==> src/rtl/if_pkg.sv <==
// if_pkg: shared fetch-stage types and constants
package if_pkg;
  typedef enum logic [1:0] {FETCH, HOLD, DRAIN} state_t;
  localparam logic [31:0] NOP_DEFAULT = 32'hE1A0_0000;
  localparam logic [31:0] PC_STEP = 32'd4;
endpackage

==> src/rtl/if_fetch_unit_stage_reg.sv <==
// if_stage_reg: IF/ID pipeline register where flush dominates hold
module if_stage_reg #(
  parameter logic [31:0] NOP_INSTR = if_pkg::NOP_DEFAULT
) (
  input  logic        clk,
  input  logic        rst,
  input  logic        flush,
  input  logic        hold,
  input  logic [31:0] d_pc,
  input  logic [31:0] d_instr,
  input  logic        d_valid,
  output logic [31:0] q_pc,
  output logic [31:0] q_instr,
  output logic        q_valid
);
  always_ff @(posedge clk) begin
    if (rst || flush) begin
      q_pc <= 32'd0;
      q_instr <= NOP_INSTR;
      q_valid <= 1'b0;
    end else if (!hold) begin
      q_pc <= d_pc;
      q_instr <= d_instr;
      q_valid <= d_valid;
    end
  end
endmodule

==> src/rtl/if_fetch_unit.sv <==
// if_fetch_unit: IF stage owning the PC, the imem request/ready port and the IF/ID register
module if_fetch_unit
  import if_pkg::*;
#(
  parameter logic [31:0] RESET_PC = 32'h0000_0000,
  parameter logic [31:0] NOP_INSTR = NOP_DEFAULT
) (
  input  logic        clk,
  input  logic        rst,
  input  logic        freeze,
  input  logic        Branch_taken,
  input  logic [31:0] Branch_Address,
  output logic        imem_req,
  output logic [31:0] imem_addr,
  input  logic        imem_ready,
  input  logic [31:0] imem_rdata,
  output logic [31:0] PC,
  output logic [31:0] Instruction,
  output logic        IF_valid
);
  state_t state;
  logic [31:0] pc_reg, pc_inc, br_addr, hold_pc, hold_instr, redirect_reg, d_pc, d_instr;
  logic hold_valid, rdy, fetched, d_valid;
  assign imem_req = state != HOLD;
  assign imem_addr = pc_reg;
  assign rdy = imem_ready & imem_req;
  assign fetched = state == FETCH && rdy;
  assign pc_inc = pc_reg + PC_STEP;
  assign br_addr = {Branch_Address[31:2], 2'b00};
  always_comb begin
    d_pc = state == HOLD ? hold_pc : fetched ? pc_inc : PC;
    d_instr = state == HOLD ? hold_instr : fetched ? imem_rdata : NOP_INSTR;
    d_valid = state == HOLD ? hold_valid : fetched;
  end
  always_ff @(posedge clk) begin
    if (rst) begin
      pc_reg <= RESET_PC;
      state <= FETCH;
      hold_valid <= 1'b0;
      hold_pc <= 32'd0;
      hold_instr <= NOP_INSTR;
      redirect_reg <= 32'd0;
    end else if (Branch_taken) begin
      hold_valid <= 1'b0;
      if (state == HOLD || rdy) begin
        pc_reg <= br_addr;
        state <= FETCH;
      end else begin
        redirect_reg <= br_addr;
        state <= DRAIN;
      end
    end else begin
      case (state)
        FETCH: if (rdy) begin
          pc_reg <= pc_inc;
          if (freeze) begin
            hold_pc <= pc_inc;
            hold_instr <= imem_rdata;
            hold_valid <= 1'b1;
            state <= HOLD;
          end
        end
        HOLD: if (!freeze) begin
          hold_valid <= 1'b0;
          state <= FETCH;
        end
        DRAIN: if (rdy) begin
          pc_reg <= redirect_reg;
          state <= FETCH;
        end
        default: state <= FETCH;
      endcase
    end
  end
  if_stage_reg #(.NOP_INSTR(NOP_INSTR)) u_if_id (
    .clk(clk),
    .rst(rst),
    .flush(Branch_taken),
    .hold(freeze),
    .d_pc(d_pc),
    .d_instr(d_instr),
    .d_valid(d_valid),
    .q_pc(PC),
    .q_instr(Instruction),
    .q_valid(IF_valid)
  );
endmodule

==> config.mk <==
export PLATFORM = ihp-sg13g2
export DESIGN_NAME = if_fetch_unit
export DESIGN_NICKNAME = d
export VERILOG_FILES = /design/src/rtl/if_pkg.sv /design/src/rtl/if_fetch_unit_stage_reg.sv /design/src/rtl/if_fetch_unit.sv
export SDC_FILE = /design/constraint.sdc
export NUM_CORES = 1
export LEC_CHECK = 0
export BUFFER_PORTS_ARGS = -buffer_cell sg13g2_buf_4
export CAP_MARGIN = 20
export CORE_MARGIN = 20
export CORE_UTILIZATION = 30
export CTS_BUF_LIST = sg13g2_buf_8
export DETAILED_ROUTE_END_ITERATION = 10
export RECOVER_POWER = 25
export SLEW_MARGIN = 30
export SYNTH_ARGS = -nofsm -noshare
export SYNTH_HDL_FRONTEND = slang
export SYNTH_SLANG_ARGS = --single-unit
==> constraint.sdc <==
create_clock -name clk -period 1.3 [get_ports clk]
set_input_delay 0.195 -clock clk [delete_from_list [all_inputs] [get_ports clk]]
set_output_delay 0.195 -clock clk [all_outputs]
set_load 0.1 [all_outputs]
==> ihp-sg13g2_excerpts/config.mk <==
# Excerpt of ihp-sg13g2/config.mk
# A value set with ?= is a default, which the design's own settings replace.
export DONT_USE_CELLS += \
sg13g2_lgcp_1 \
sg13g2_sighold \
sg13g2_slgcp_1 \
sg13g2_dfrbp_2
export MIN_ROUTING_LAYER    ?= Metal2
export MAX_ROUTING_LAYER    ?= Metal5
==> ihp-sg13g2_excerpts/tech.lef <==
# Excerpt of ihp-sg13g2/lef/sg13g2_tech.lef
LAYER Metal2
  TYPE ROUTING ;
  DIRECTION VERTICAL ;
  PITCH 0.48 ;
  WIDTH 0.20 ;
END Metal2
LAYER Metal3
  TYPE ROUTING ;
  DIRECTION HORIZONTAL ;
  PITCH 0.42 ;
  WIDTH 0.20 ;
END Metal3
LAYER Metal4
  TYPE ROUTING ;
  DIRECTION VERTICAL ;
  PITCH 0.48 ;
  WIDTH 0.20 ;
END Metal4
LAYER Metal5
  TYPE ROUTING ;
  DIRECTION HORIZONTAL ;
  PITCH 0.42 ;
  WIDTH 0.20 ;
END Metal5
# Excerpt of ihp-sg13g2/lef/sg13g2_stdcell.lef
SITE CoreSite
  CLASS CORE ;
  SIZE 0.48 BY 3.78 ;
END CoreSite
==> ihp-sg13g2_excerpts/setRC.tcl <==
# Excerpt of ihp-sg13g2/setRC.tcl
# Resistance in kohm and capacitance in pF, per um of wire. Final timing uses extracted values instead.
set_layer_rc -layer Metal2 -resistance 2.53519E-03 -capacitance 1.69121E-04
set_layer_rc -layer Metal3 -resistance 1.54329E-03 -capacitance 1.82832E-04
set_layer_rc -layer Metal4 -resistance 6.31424E-04 -capacitance 1.66454E-04
set_layer_rc -layer Metal5 -resistance 6.84051E-04 -capacitance 8.57431E-05
set_wire_rc -signal -resistance 2.07259E-03 -capacitance 1.73072E-04
set_wire_rc -clock -resistance 2.48603E-03 -capacitance 1.44812E-04
==> ihp-sg13g2_excerpts/cells.lib <==
/* Parts of the Liberty data used for synthesis and timing (excerpt, values as in the source).
   Cells: for some kinds of gate, the type with the most instances after synthesis (run 1). It also
   covers part of the worst setup path after layout (run 1). Delay tables are given for some arcs of
   that path, cut to the rows and columns near its slews and loads. Where several tables fit an
   arc's edges, the slowest sets its delay; tables that set no delay on this path are left out.
   Further tables are examples, with their first few index points only. Everything else is left out.
   */
/* ihp-sg13g2/lib/sg13g2_stdcell_typ_1p20V_25C.lib */
library (sg13g2_stdcell_typ_1p20V_25C) {
  delay_model : table_lookup;
  capacitive_load_unit (1,pf);
  leakage_power_unit : "1pW";
  time_unit : "1ns";
  voltage_unit : "1V";
  input_threshold_pct_fall : 50;
  input_threshold_pct_rise : 50;
  nom_temperature : 25;
  nom_voltage : 1.2;
  output_threshold_pct_fall : 50;
  output_threshold_pct_rise : 50;
  slew_lower_threshold_pct_fall : 20;
  slew_lower_threshold_pct_rise : 20;
  slew_upper_threshold_pct_fall : 80;
  slew_upper_threshold_pct_rise : 80;
  operating_conditions (sg13g2_stdcell_typ_1p20V_25C) {
    process : 1;
    temperature : 25;
    voltage : 1.2;
  }
  power_lut_template (POWER_7x7ds1) {
    variable_1 : input_transition_time;
    variable_2 : total_output_net_capacitance;
  }
  lu_table_template (TIMING_DELAY_7x7ds1) {
    variable_1 : input_net_transition;
    variable_2 : total_output_net_capacitance;
  }
  power_lut_template (passive_POWER_7x1ds1) {
    variable_1 : input_transition_time;
  }
  cell (sg13g2_a21oi_1) {
    area : 9.072;
    cell_leakage_power : 114.477;
    pin (Y) {
      direction : "output";
      function : "!((A1*A2)+B1)";
    }
    pin (A1) {
      direction : "input";
      capacitance : 0.00301392;
      rise_capacitance : 0.00298592;
      fall_capacitance : 0.00304192;
    }
    pin (A2) {
      direction : "input";
      capacitance : 0.00304949;
      rise_capacitance : 0.00309582;
      fall_capacitance : 0.00300316;
    }
    pin (B1) {
      direction : "input";
      capacitance : 0.00287829;
      rise_capacitance : 0.0029488;
      fall_capacitance : 0.00280779;
    }
  }
  cell (sg13g2_buf_1) {
    area : 7.2576;
    cell_leakage_power : 110.317;
    pin (X) {
      direction : "output";
      function : "A";
    }
    pin (A) {
      direction : "input";
      capacitance : 0.00226339;
      rise_capacitance : 0.00229273;
      fall_capacitance : 0.00223405;
    }
  }
  cell (sg13g2_buf_4) {
    area : 14.5152;
    pin (X) {
      direction : "output";
      function : "A";
      timing () {
        related_pin : "A";
        timing_sense : positive_unate;
        timing_type : combinational;
        cell_fall (TIMING_DELAY_7x7ds1) {
          index_1 ("0.0186, 0.0966");
          index_2 ("0.001, 0.0936, 0.156");
          values ( \
            "0.0624446, 0.126646, 0.162059", \
            "0.0998451, 0.165055, 0.200625" \
          );
        }
      }
    }
    pin (A) {
      direction : "input";
      capacitance : 0.00370215;
      rise_capacitance : 0.0038592;
      fall_capacitance : 0.00354511;
    }
  }
  cell (sg13g2_dfrbpq_1) {
    area : 48.9888;
    cell_leakage_power : 510.516;
    pin (Q) {
      direction : "output";
      function : "IQ";
    }
    pin (CLK) {
      direction : "input";
      capacitance : 0.00276968;
      rise_capacitance : 0.00296935;
      fall_capacitance : 0.00253673;
      internal_power () {
        rise_power (passive_POWER_7x1ds1) {
          index_1 ("0.0186, 0.0966, 0.174");
          values ( \
            "0.0110468, 0.0106605, 0.0106869" \
          );
        }
      }
    }
    pin (D) {
      direction : "input";
      capacitance : 0.00141962;
      rise_capacitance : 0.00140953;
      fall_capacitance : 0.00142972;
    }
    pin (RESET_B) {
      direction : "input";
      capacitance : 0.00508666;
      rise_capacitance : 0.00509659;
      fall_capacitance : 0.00507838;
    }
    ff (IQ,IQN) {
      clear : "RESET_B'";
      clocked_on : "CLK";
      next_state : "D";
    }
  }
  cell (sg13g2_dfrbpq_2) {
    area : 50.8032;
    pin (Q) {
      direction : "output";
      function : "IQ";
      timing () {
        related_pin : "CLK";
        timing_sense : non_unate;
        timing_type : rising_edge;
        cell_rise (TIMING_DELAY_7x7ds1) {
          index_1 ("0.0186, 0.0966");
          index_2 ("0.001, 0.0468");
          values ( \
            "0.167479, 0.239245", \
            "0.205028, 0.276785" \
          );
        }
      }
    }
    pin (CLK) {
      direction : "input";
      capacitance : 0.00277906;
      rise_capacitance : 0.00297907;
      fall_capacitance : 0.00254571;
    }
    pin (D) {
      direction : "input";
      capacitance : 0.00142328;
      rise_capacitance : 0.00141333;
      fall_capacitance : 0.00143324;
    }
    pin (RESET_B) {
      direction : "input";
      capacitance : 0.00513072;
      rise_capacitance : 0.00514108;
      fall_capacitance : 0.00512209;
    }
    ff (IQ,IQN) {
      clear : "RESET_B'";
      clocked_on : "CLK";
      next_state : "D";
    }
  }
  cell (sg13g2_nand2_1) {
    area : 7.2576;
    cell_leakage_power : 81.2456;
    pin (Y) {
      direction : "output";
      function : "!(A*B)";
      internal_power () {
        related_pin : "B";
        rise_power (POWER_7x7ds1) {
          index_1 ("0.0186, 0.0966, 0.174");
          index_2 ("0.001, 0.0234, 0.039");
          values ( \
            "0.00191815, 0.00206323, 0.00203896", \
            "0.00176814, 0.00192937, 0.00193448", \
            "0.00188254, 0.00186873, 0.00190522" \
          );
        }
      }
    }
    pin (A) {
      direction : "input";
      capacitance : 0.00288593;
      rise_capacitance : 0.00292764;
      fall_capacitance : 0.00284422;
    }
    pin (B) {
      direction : "input";
      capacitance : 0.00297812;
      rise_capacitance : 0.00309603;
      fall_capacitance : 0.0028602;
    }
  }
  cell (sg13g2_nor2_1) {
    area : 7.2576;
    cell_leakage_power : 82.9235;
    pin (Y) {
      direction : "output";
      function : "!(A+B)";
    }
    pin (A) {
      direction : "input";
      capacitance : 0.00304068;
      rise_capacitance : 0.00301218;
      fall_capacitance : 0.00306918;
    }
    pin (B) {
      direction : "input";
      capacitance : 0.00291906;
      rise_capacitance : 0.00299277;
      fall_capacitance : 0.00284534;
    }
  }
  cell (sg13g2_nor4_2) {
    area : 21.7728;
    pin (Y) {
      direction : "output";
      function : "!(A+B+C+D)";
      timing () {
        related_pin : "D";
        timing_sense : negative_unate;
        timing_type : combinational;
        cell_rise (TIMING_DELAY_7x7ds1) {
          index_1 ("0.0186, 0.0966, 0.174");
          index_2 ("0.001, 0.0468, 0.078");
          values ( \
            "0.0622659, 0.339914, 0.524625", \
            "0.0865372, 0.365531, 0.550956", \
            "0.10441, 0.392836, 0.578081" \
          );
        }
      }
    }
    pin (A) {
      direction : "input";
      capacitance : 0.00575888;
      rise_capacitance : 0.00569235;
      fall_capacitance : 0.0058254;
    }
    pin (B) {
      direction : "input";
      capacitance : 0.00571716;
      rise_capacitance : 0.00569981;
      fall_capacitance : 0.0057345;
    }
    pin (C) {
      direction : "input";
      capacitance : 0.00567206;
      rise_capacitance : 0.00570015;
      fall_capacitance : 0.00564397;
    }
    pin (D) {
      direction : "input";
      capacitance : 0.00553397;
      rise_capacitance : 0.00571868;
      fall_capacitance : 0.00534926;
    }
  }
  cell (sg13g2_xnor2_1) {
    area : 14.5152;
    pin (Y) {
      direction : "output";
      function : "!(A^B)";
      timing () {
        related_pin : "A";
        timing_sense : positive_unate;
        timing_type : combinational;
        when : "B";
        cell_fall (TIMING_DELAY_7x7ds1) {
          index_1 ("0.0966, 0.174");
          index_2 ("0.001, 0.0234");
          values ( \
            "0.106734, 0.203694", \
            "0.130174, 0.227612" \
          );
        }
      }
    }
    pin (A) {
      direction : "input";
      capacitance : 0.00562179;
      rise_capacitance : 0.00565498;
      fall_capacitance : 0.0055886;
    }
    pin (B) {
      direction : "input";
      capacitance : 0.00508831;
      rise_capacitance : 0.00510961;
      fall_capacitance : 0.00506701;
    }
  }
}
# The excerpt's cells in the synthesized netlist (run 1)
[synth_cell_usage] cell_type="nand2_1" n=191 total_area_um2=1386.2
[synth_cell_usage] cell_type="dfrbpq_1" n=188 total_area_um2=9209.9
[synth_cell_usage] cell_type="nor2_1" n=140 total_area_um2=1016.1
[synth_cell_usage] cell_type="a21oi_1" n=136 total_area_um2=1233.8
[synth_cell_usage] cell_type="buf_1" n=87 total_area_um2=631.4
[synth_cell_usage] cell_type="xnor2_1" n=22 total_area_um2=319.3
[synth_cell_usage] cell_type="nor4_2" n=4 total_area_um2=87.1
[synth_cell_usage] cell_type="buf_4" n=3 total_area_um2=43.5
[synth_cell_usage] cell_type="types not in the excerpt (26)" n=357 total_area_um2=3737.0
[synth_cell_usage] cell_type="total" n=1128 total_area_um2=17664.3

# Worst setup path after layout (run 1), arc by arc
# Extracted parasitics: loads include the wires, and delays are computed at the effective capacitance, not at the whole load.
[layout_path_start] kind="register to register" launch_clk_at_ns=0.3036
[layout_path_arcs] cell_type="dfrbpq_2" arc="CLK->Q" edges="rise->rise" wire_delay_in_ns=0.0000 input_transition_ns=0.0280 output_load_pF=0.0091 cell_delay_ns=0.1847 out_arrival_ns=0.4883
[layout_path_arcs] cell_type="nand4_1" arc="D->Y" edges="rise->fall" wire_delay_in_ns=0.0001 input_transition_ns=0.0332 output_load_pF=0.0050 cell_delay_ns=0.1195 out_arrival_ns=0.6079
[layout_path_arcs] cell_type="buf_4" arc="A->X" edges="fall->fall" wire_delay_in_ns=0.0000 input_transition_ns=0.0912 output_load_pF=0.0188 cell_delay_ns=0.1096 out_arrival_ns=0.7176
[layout_path_arcs] cell_type="nor4_2" arc="D->Y" edges="fall->rise" wire_delay_in_ns=0.0004 input_transition_ns=0.0307 output_load_pF=0.0081 cell_delay_ns=0.1089 out_arrival_ns=0.8268
[layout_path_arcs] cell_type="buf_2" arc="A->X" edges="rise->rise" wire_delay_in_ns=0.0001 input_transition_ns=0.1328 output_load_pF=0.0244 cell_delay_ns=0.1414 out_arrival_ns=0.9683
[layout_path_arcs] cell_type="buf_1" arc="A->X" edges="rise->rise" wire_delay_in_ns=0.0004 input_transition_ns=0.0621 output_load_pF=0.0131 cell_delay_ns=0.1038 out_arrival_ns=1.0726
[layout_path_arcs] cell_type="nand4_1" arc="A->Y" edges="rise->fall" wire_delay_in_ns=0.0002 input_transition_ns=0.0622 output_load_pF=0.0082 cell_delay_ns=0.1309 out_arrival_ns=1.2037
[layout_path_arcs] cell_type="xnor2_1" arc="A->Y" edges="fall->fall" wire_delay_in_ns=0.0001 input_transition_ns=0.1265 output_load_pF=0.0062 cell_delay_ns=0.1386 out_arrival_ns=1.3423
[layout_path_arcs] cell_type="buf_2" arc="A->X" edges="fall->fall" wire_delay_in_ns=0.0001 input_transition_ns=0.0636 output_load_pF=0.0282 cell_delay_ns=0.1186 out_arrival_ns=1.4609
[layout_path_arcs] cell_type="o21ai_1" arc="A1->Y" edges="fall->rise" wire_delay_in_ns=0.0008 input_transition_ns=0.0557 output_load_pF=0.0047 cell_delay_ns=0.1066 out_arrival_ns=1.5683
[layout_path_arcs] cell_type="a21oi_1" arc="A1->Y" edges="rise->fall" wire_delay_in_ns=0.0000 input_transition_ns=0.0887 output_load_pF=0.0031 cell_delay_ns=0.0756 out_arrival_ns=1.6439
[layout_capture] t_arrival_ns=1.6439 t_required_ns=1.4816 path_slack_ns=-0.1624

==> summary.md, run 1 <==
| Metric | Value |
|---|---|
| Area after DPL | 0.0225 mm² |
| Hpwl dp | 35.4 mm |
| NumNets Final | approximately 1700 |
| CP required | 1.48 ns |
| Core area | 0.0577 mm² |
| Pins over their fanout limit | 1 |
| Worst Path Arrival | 1.64 ns |
| Tap Cells | 0 |
| Failing checks | fanout limit, setup timing |
| Routability Congestion | ~0.54 |
| Layout cell share with drive strength beyond 1 | 18.9% |
| Post-route cell area | 0.0239 mm² |
| Power Density | 600 mW/mm² |
| Grt total ovfl | 0 |
| Max Fclk | 684 MHz |
| First-pass iteration count of the detailed router | 4 |
| Most frequent cells in the layout | 202 x buf_1, 188 x tiehi, 187 x nand2_1, 165 x dfrbpq_1, 132 x nor2_1 |
| Most used DFF post-synth | dfrbpq_1 |
| # DRC | 0 |
| Die H | 283 µm |
| Critical Path Start Type | flip-flop |
| First-pass GRT wire length | between 60 and 70 mm |
| Register area share after synthesis | 52.1% |
| IO Port Bufs | 160 |
| Antenna Cells | 0 |
| Worst setup EP type | flip-flop |
| CTS Sinks | 188 |
| Vias in the first global route | about 9300 |
| Mean Syn Cell Area | 15.7 µm² |
| Hold buffer count at cts | 0 |
| Initial antenna violation count | 0 |
| Antenna-violating nets left | 0 |
| Minimum clock period after layout | approximately 1.5 ns |
| H-tree depth | 5 |
| Final Hold Fails | 0 |
| Final WL | 44.0 mm |
| Max VDD drop | 10.2 mV |
| Worst-Margin Slew | 0.475 ns |
| DIE AREA | 0.0799 mm² |
| Die X | around 280 µm |
| Worst-path fanout max | 4 |
| Largest registers in the final layout | hold_instr x32, u_if_id.q_instr x32 |
| Power Total | between 10000 and 15000 µW |
| Max cap viols | 0 |
| CTS tree | done |
| Final cycle utilization of the critical path | 112% |
| GRT Total Usage | 7.12% |
| Worst setup margin | -0.162 ns |
| Largest net degree at the start of global routing | 17 |
| Yosys warns | 1 |
| Gate Count Post-Synth | 1128 |
| Via-to-Cell Ratio | 5.47 |
| Rows | 63 |
| Wire length per cell | roughly 26 µm |
| Setup total negative slack | -4.09 ns |
| Kind of critical path | reg2reg |
| Vias | 9174 |
| CTS Buf Count | 49 |
| RSZ-0062 raised after global routing | yes |
| Synth Cell Area | 0.0177 mm² |
| Clock slew at reported path FFs | 0.03 ns |
| Max Buffers Root-to-Sink | 3 |
| 1st-iter DRT viols | 391 |
| Max-slew headroom | between 80% and 90% |
| Initial core utilization | between 30% and 40% |
| Status | finished, violations left |
| I/O pin cnt | 167 |
| Flops & latches, synth | 188 |
| Most common cell after layout, fill and taps aside | buf_1 |
| Clock skew | roughly 0.009 ns |
| Distinct cells, synth | 34 |
| CTS root buf | buf_8 |
| Final setup viols | 56 |
| Synth-to-layout area growth | 35.3% |
| Max-slew violations | 0 |
| Worst Hold Class | in2reg |
| Clock Latency Late Sink | 0.31 ns |
| Leakage | 2.23 µW |
[power breakdown]
part           internal, µW  switching (µW)
clock                  2780            1750
sequential             8080            80.1
combinational           552            1100
total                 11400            2930
[final timing paths]
path	start	endpoint	slack [ns]	depth (start not counted)
hold reg to reg	u_if_id.q_pc[12]$_SDFFE_PP0P_	u_if_id.q_pc[12]$_SDFFE_PP0P_	0.29	2
setup reg to reg	imem_addr[2]$_SDFFE_PP0P_	u_if_id.q_pc[28]$_SDFFE_PP0P_	-0.16	10
setup / recovery	imem_addr[2]$_SDFFE_PP0P_	u_if_id.q_pc[28]$_SDFFE_PP0P_	-0.16	10
hold / removal	imem_ready	state[1]$_SDFFE_PP0P_	0.06	2
[cells in the mapped netlist, types with 15 or more instances]
cell / instances / area (µm²)
dfrbpq_1: 188 / 9210
inv_1: 29 / 158
nor3_1: 48 / 435
a21oi_1: 136 / 1230
buf_1: 87 / 631
nor2_1: 140 / 1020
buf_2: 15 / 136
nand3_1: 29 / 263
a22oi_1: 18 / 195
xnor2_1: 22 / 319
nand2_1: 191 / 1390
a221oi_1: 46 / 668
nor2b_1: 16 / 145
o21ai_1: 67 / 608
[metal layers]
layer / vias up / routed length [µm] / GRT usage, %
Metal1: 4895 / - / -
Metal3: 149 / 20500 / 12.1
Metal5: - / 0 / 0
Metal4: 2 / 880 / 0.107
Metal2: 4128 / 22600 / 16.8
[per-stage QoR]
step	hold WS [ns]	std cells	util, %	setup slack [ns]
after floorplan	0.275	1318	-	-0.297
after global placement	0.283	1586	39.0	-0.114
after detailed placement	0.290	1586	39.0	-0.154
after CTS	0.0361	1660	41.5	-0.129
after global routing	0.0302	1677	41.4	-0.291
final	0.0606	1677	41.4	-0.162
[what timing repair did]
item	4_1_cts	5_1_grt
setup endpoints to repair	55	107
resized for setup	26	39
pin swaps	34	48
setup buffers	16	17
[critical path, cell delays in order, from the launching register on]
cell,delay (ns)
dfrbpq_2,0.18
nand4_1,0.12
buf_4,0.11
nor4_2,0.11
buf_2,0.14
buf_1,0.10
nand4_1,0.13
xnor2_1,0.14
buf_2,0.12
o21ai_1,0.11
a21oi_1,0.08
[layout make-up]
cell class,count,area (µm²)
Clock buffer,49,1160
Clock inverter,9,49.0
Fill cell,3638,33800
Inverter,29,163
Multi-Input combinational cell,797,7410
Sequential cell,188,9250
Tie cell,192,1390
Timing Repair Buffer,413,4470
[cells by family (layout without fill, tap and decap cells)]
kind of cell    Yosys count  in the layout  share of synthesized area [%]
compound gates          280            280                           16.2
xor+xnor                 29             29                           2.38
buf+inv                 141            500                           6.54
flops                   188            188                           52.1
mux                       2              2                          0.205
other cells               2            192                         0.0822
simple gates            486            486                           22.4
Note: power is estimated with default switching activity, not from simulation.
==> run 2: changes to the inputs <==
--- a/config.mk
+++ b/config.mk
@@ -5,7 +5,7 @@
 export SDC_FILE = /design/constraint.sdc
 export NUM_CORES = 1
 export LEC_CHECK = 0
-export BUFFER_PORTS_ARGS = -buffer_cell sg13g2_buf_4
+export BUFFER_PORTS_ARGS = -buffer_cell sg13g2_buf_2
 export CAP_MARGIN = 20
 export CORE_MARGIN = 20
 export CORE_UTILIZATION = 30
==> run 2 against run 1 <==
Against the previous run:
- the run still ends with fanout limit, setup timing unresolved
- hold slack better by 0.0045 ns
- sequential share of layout area is 0.85 points higher
- die area stayed put
- clock skew hardly changed
- worst setup slack worse by 0.0078 ns
- non-clock buffer count is 11 higher
- sequential cell count stayed put
- routed wire length is 0.18% higher
- global-route usage hardly changed
- count of clock-buffer cells in the layout stayed put
==> summary.md, run 2 (synthesis results as in run 1) <==
| Metric | Value |
|---|---|
| 1st-iter DRT viols | 377 (-3.6%) |
| Max VDD drop | 8.20 mV (-20%) |
| CTS Buf Count | 49 (unchanged) |
| DIE AREA | 0.0799 mm² (unchanged) |
| First-pass iteration count of the detailed router | 5 (+1) |
| Most frequent cells in the layout | 207 x buf_1, 188 x tiehi, 187 x nand2_1, 178 x buf_2, 165 x dfrbpq_1 |
| Worst Hold Class | in2reg |
| Tap Cells | 0 (unchanged) |
| Die H | 283 µm (unchanged) |
| Vias in the first global route | 9481 (+1.6%) |
| Critical Path Start Type | flip-flop |
| Routability Congestion | 0.533 (-0.49%) |
| Worst-Margin Slew | 0.469 ns (-0.00666 ns) |
| Power Density | 609 mW/mm² (+1.4%) |
| I/O pin cnt | 167 (unchanged) |
| Pins over their fanout limit | 1 (unchanged) |
| Worst Path Arrival | 1.65 ns (about the same) |
| Worst-path fanout max | 8 (+4) |
| IO Port Bufs | 160 (unchanged) |
| Final cycle utilization of the critical path | 113% (+0.60 points) |
| Largest registers in the final layout | hold_instr x32, u_if_id.q_instr x32 |
| CTS tree | done |
| Via-to-Cell Ratio | 5.43 (-0.74%) |
| Largest net degree at the start of global routing | 17 (unchanged) |
| GRT Total Usage | 7.10% (-0.020 points) |
| CTS root buf | buf_8 |
| CP required | 1.48 ns (about the same) |
| Clock slew at reported path FFs | 0.03 ns (about the same) |
| Final WL | 44.0 mm (+0.18%) |
| NumNets Final | 1750 (+0.63%) |
| Max Buffers Root-to-Sink | 3 (unchanged) |
| Final Hold Fails | 0 (unchanged) |
| Initial antenna violation count | 0 (unchanged) |
| # DRC | 0 (unchanged) |
| Final setup viols | 58 (+3.6%) |
| Footprint of the multi-input gates | 0.00744 mm² (+0.29%) |
| Vias | 9166 (-0.087%) |
| Fin cells | 1688 (+0.66%) |
| Die X | 283 µm (unchanged) |
| Max Fclk | 680 MHz (-0.53%) |
| Worst setup EP type | flip-flop |
| Max cap viols | 0 (unchanged) |
| Setup WS pre-CTS | -0.162 ns (-0.00772 ns) |
| Antenna-violating nets left | 0 (unchanged) |
| Initial core utilization | 30.6% (unchanged) |
| Clock skew | 0.00865 ns (-0.000482 ns) |
| Kind of critical path | reg2reg |
| Leakage | 2.25 µW (+0.62%) |
| Rows | 63 (unchanged) |
| CTS Sinks | 188 (unchanged) |
| Failing checks | fanout limit, setup timing |
| Max-slew violations | 0 (unchanged) |
| Fillers | 3669 (+0.85%) |
| Minimum clock period after layout | 1.47 ns (+0.00782 ns) |
| H-tree depth | 5 (unchanged) |
| Wire length per cell | 26.1 µm (-0.47%) |
| FF/Latch Area | 0.00925 mm² (unchanged) |
| Most common cell after layout, fill and taps aside | buf_1 |
| First-pass GRT wire length | 65.7 mm (-0.11%) |
| Worst setup margin | -0.170 ns (-0.00782 ns) |
| Hpwl dp | 35.8 mm (+1.0%) |
| Clock Latency Late Sink | 0.31 ns (about the same) |
| Max-slew headroom | 81.3% (+0.27 points) |
| Layout cell share with drive strength beyond 1 | 19.4% (+0.47 points) |
| Core area | 0.0577 mm² (unchanged) |
| Grt total ovfl | 0 (unchanged) |
| Dpl cells | 1602 (+1.0%) |
| Synth-to-layout area growth | 32.4% |
| Power Total | 14200 µW (-0.76%) |
| Antenna Cells | 0 (unchanged) |
| RSZ-0062 raised after global routing | yes |
| Flop-to-flop setup slack | -0.17 ns (about the same) |
| Status | finished, violations left |
run 2: cell types whose count changed in the layout (fill, tap and decap cells not counted), moves of 2 or more:
cell and change:
a21oi_2 +2, buf_4 -108, buf_1 +5, a21oi_1 -2, buf_2 +115
run 2: critical path, cell delays in order, from the launching register on:
cell,delay (ns)
dfrbpq_2,0.18
nand4_1,0.16
buf_4,0.13
nor4_2,0.13
buf_8,0.13
buf_1,0.09
buf_8,0.08
nand2_1,0.05
xnor2_1,0.13
buf_1,0.10
o21ai_1,0.08
a21oi_1,0.08
run 2: layout make-up:
class | count | area share, %
timing repair buffer | 424 | 16.9
multi-input combinational | 797 | 31.8
clock inverter | 9 | 0.209
tie | 192 | 5.96
sequential | 188 | 39.6
inverter | 29 | 0.683
clock buffer | 49 | 4.94
run 2: per-layer routing:
metal	GRT usage, %	wire [µm]	share of wire, %
Metal4	0	796	1.8
Metal3	12.0	20500	47
Metal5	0	0	0
Metal2	16.9	22800	52
run 2: stage by stage:
step / hold WS (ns) / util [%] / cell area, µm² / setup TNS (ns)
after floorplan: 0.275 / - / 19100 / -8.51
after global placement: 0.282 / 37.6 / 21700 / -5.23
after detailed placement: 0.290 / 37.6 / 21700 / -4.80
after CTS: 0.0302 / 40.0 / 23100 / -3.33
after global routing: 0.0264 / 40.5 / 23400 / -10.84
final: 0.0651 / 40.5 / 23400 / -4.68
run 2: power breakdown:
group / switching (µW) / internal (µW) / total (µW)
logic: 1110 / 477 / 1580
clock network: 1710 / 2780 / 4500
registers: 75.9 / 8080 / 8150
total: 2900 / 11300 / 14200
run 2: path summary, 6_finish.rpt:
check | startpoint | end | cells after the start
min reg2reg | u_if_id.q_pc[9]$_SDFFE_PP0P_ | u_if_id.q_pc[9]$_SDFFE_PP0P_ | 2
max reg2reg | imem_addr[5]$_SDFFE_PP0P_ | imem_addr[29]$_SDFFE_PP0P_ | 11
max | imem_addr[5]$_SDFFE_PP0P_ | imem_addr[29]$_SDFFE_PP0P_ | 11
min | imem_rdata[19] | hold_instr[19]$_SDFFE_PP0P_ | 3
run 2: repair_timing:
| item | 4_1_cts | 5_1_grt |
|---|---|---|
| setup buffers | 11 | 18 |
| gates resized for setup | 25 | 46 |
| hold buffers | 0 | 0 |
| pin swaps | 27 | 35 |
| endpoints found under the setup margin | 65 | 104 |
| cloned | 0 | 0 |
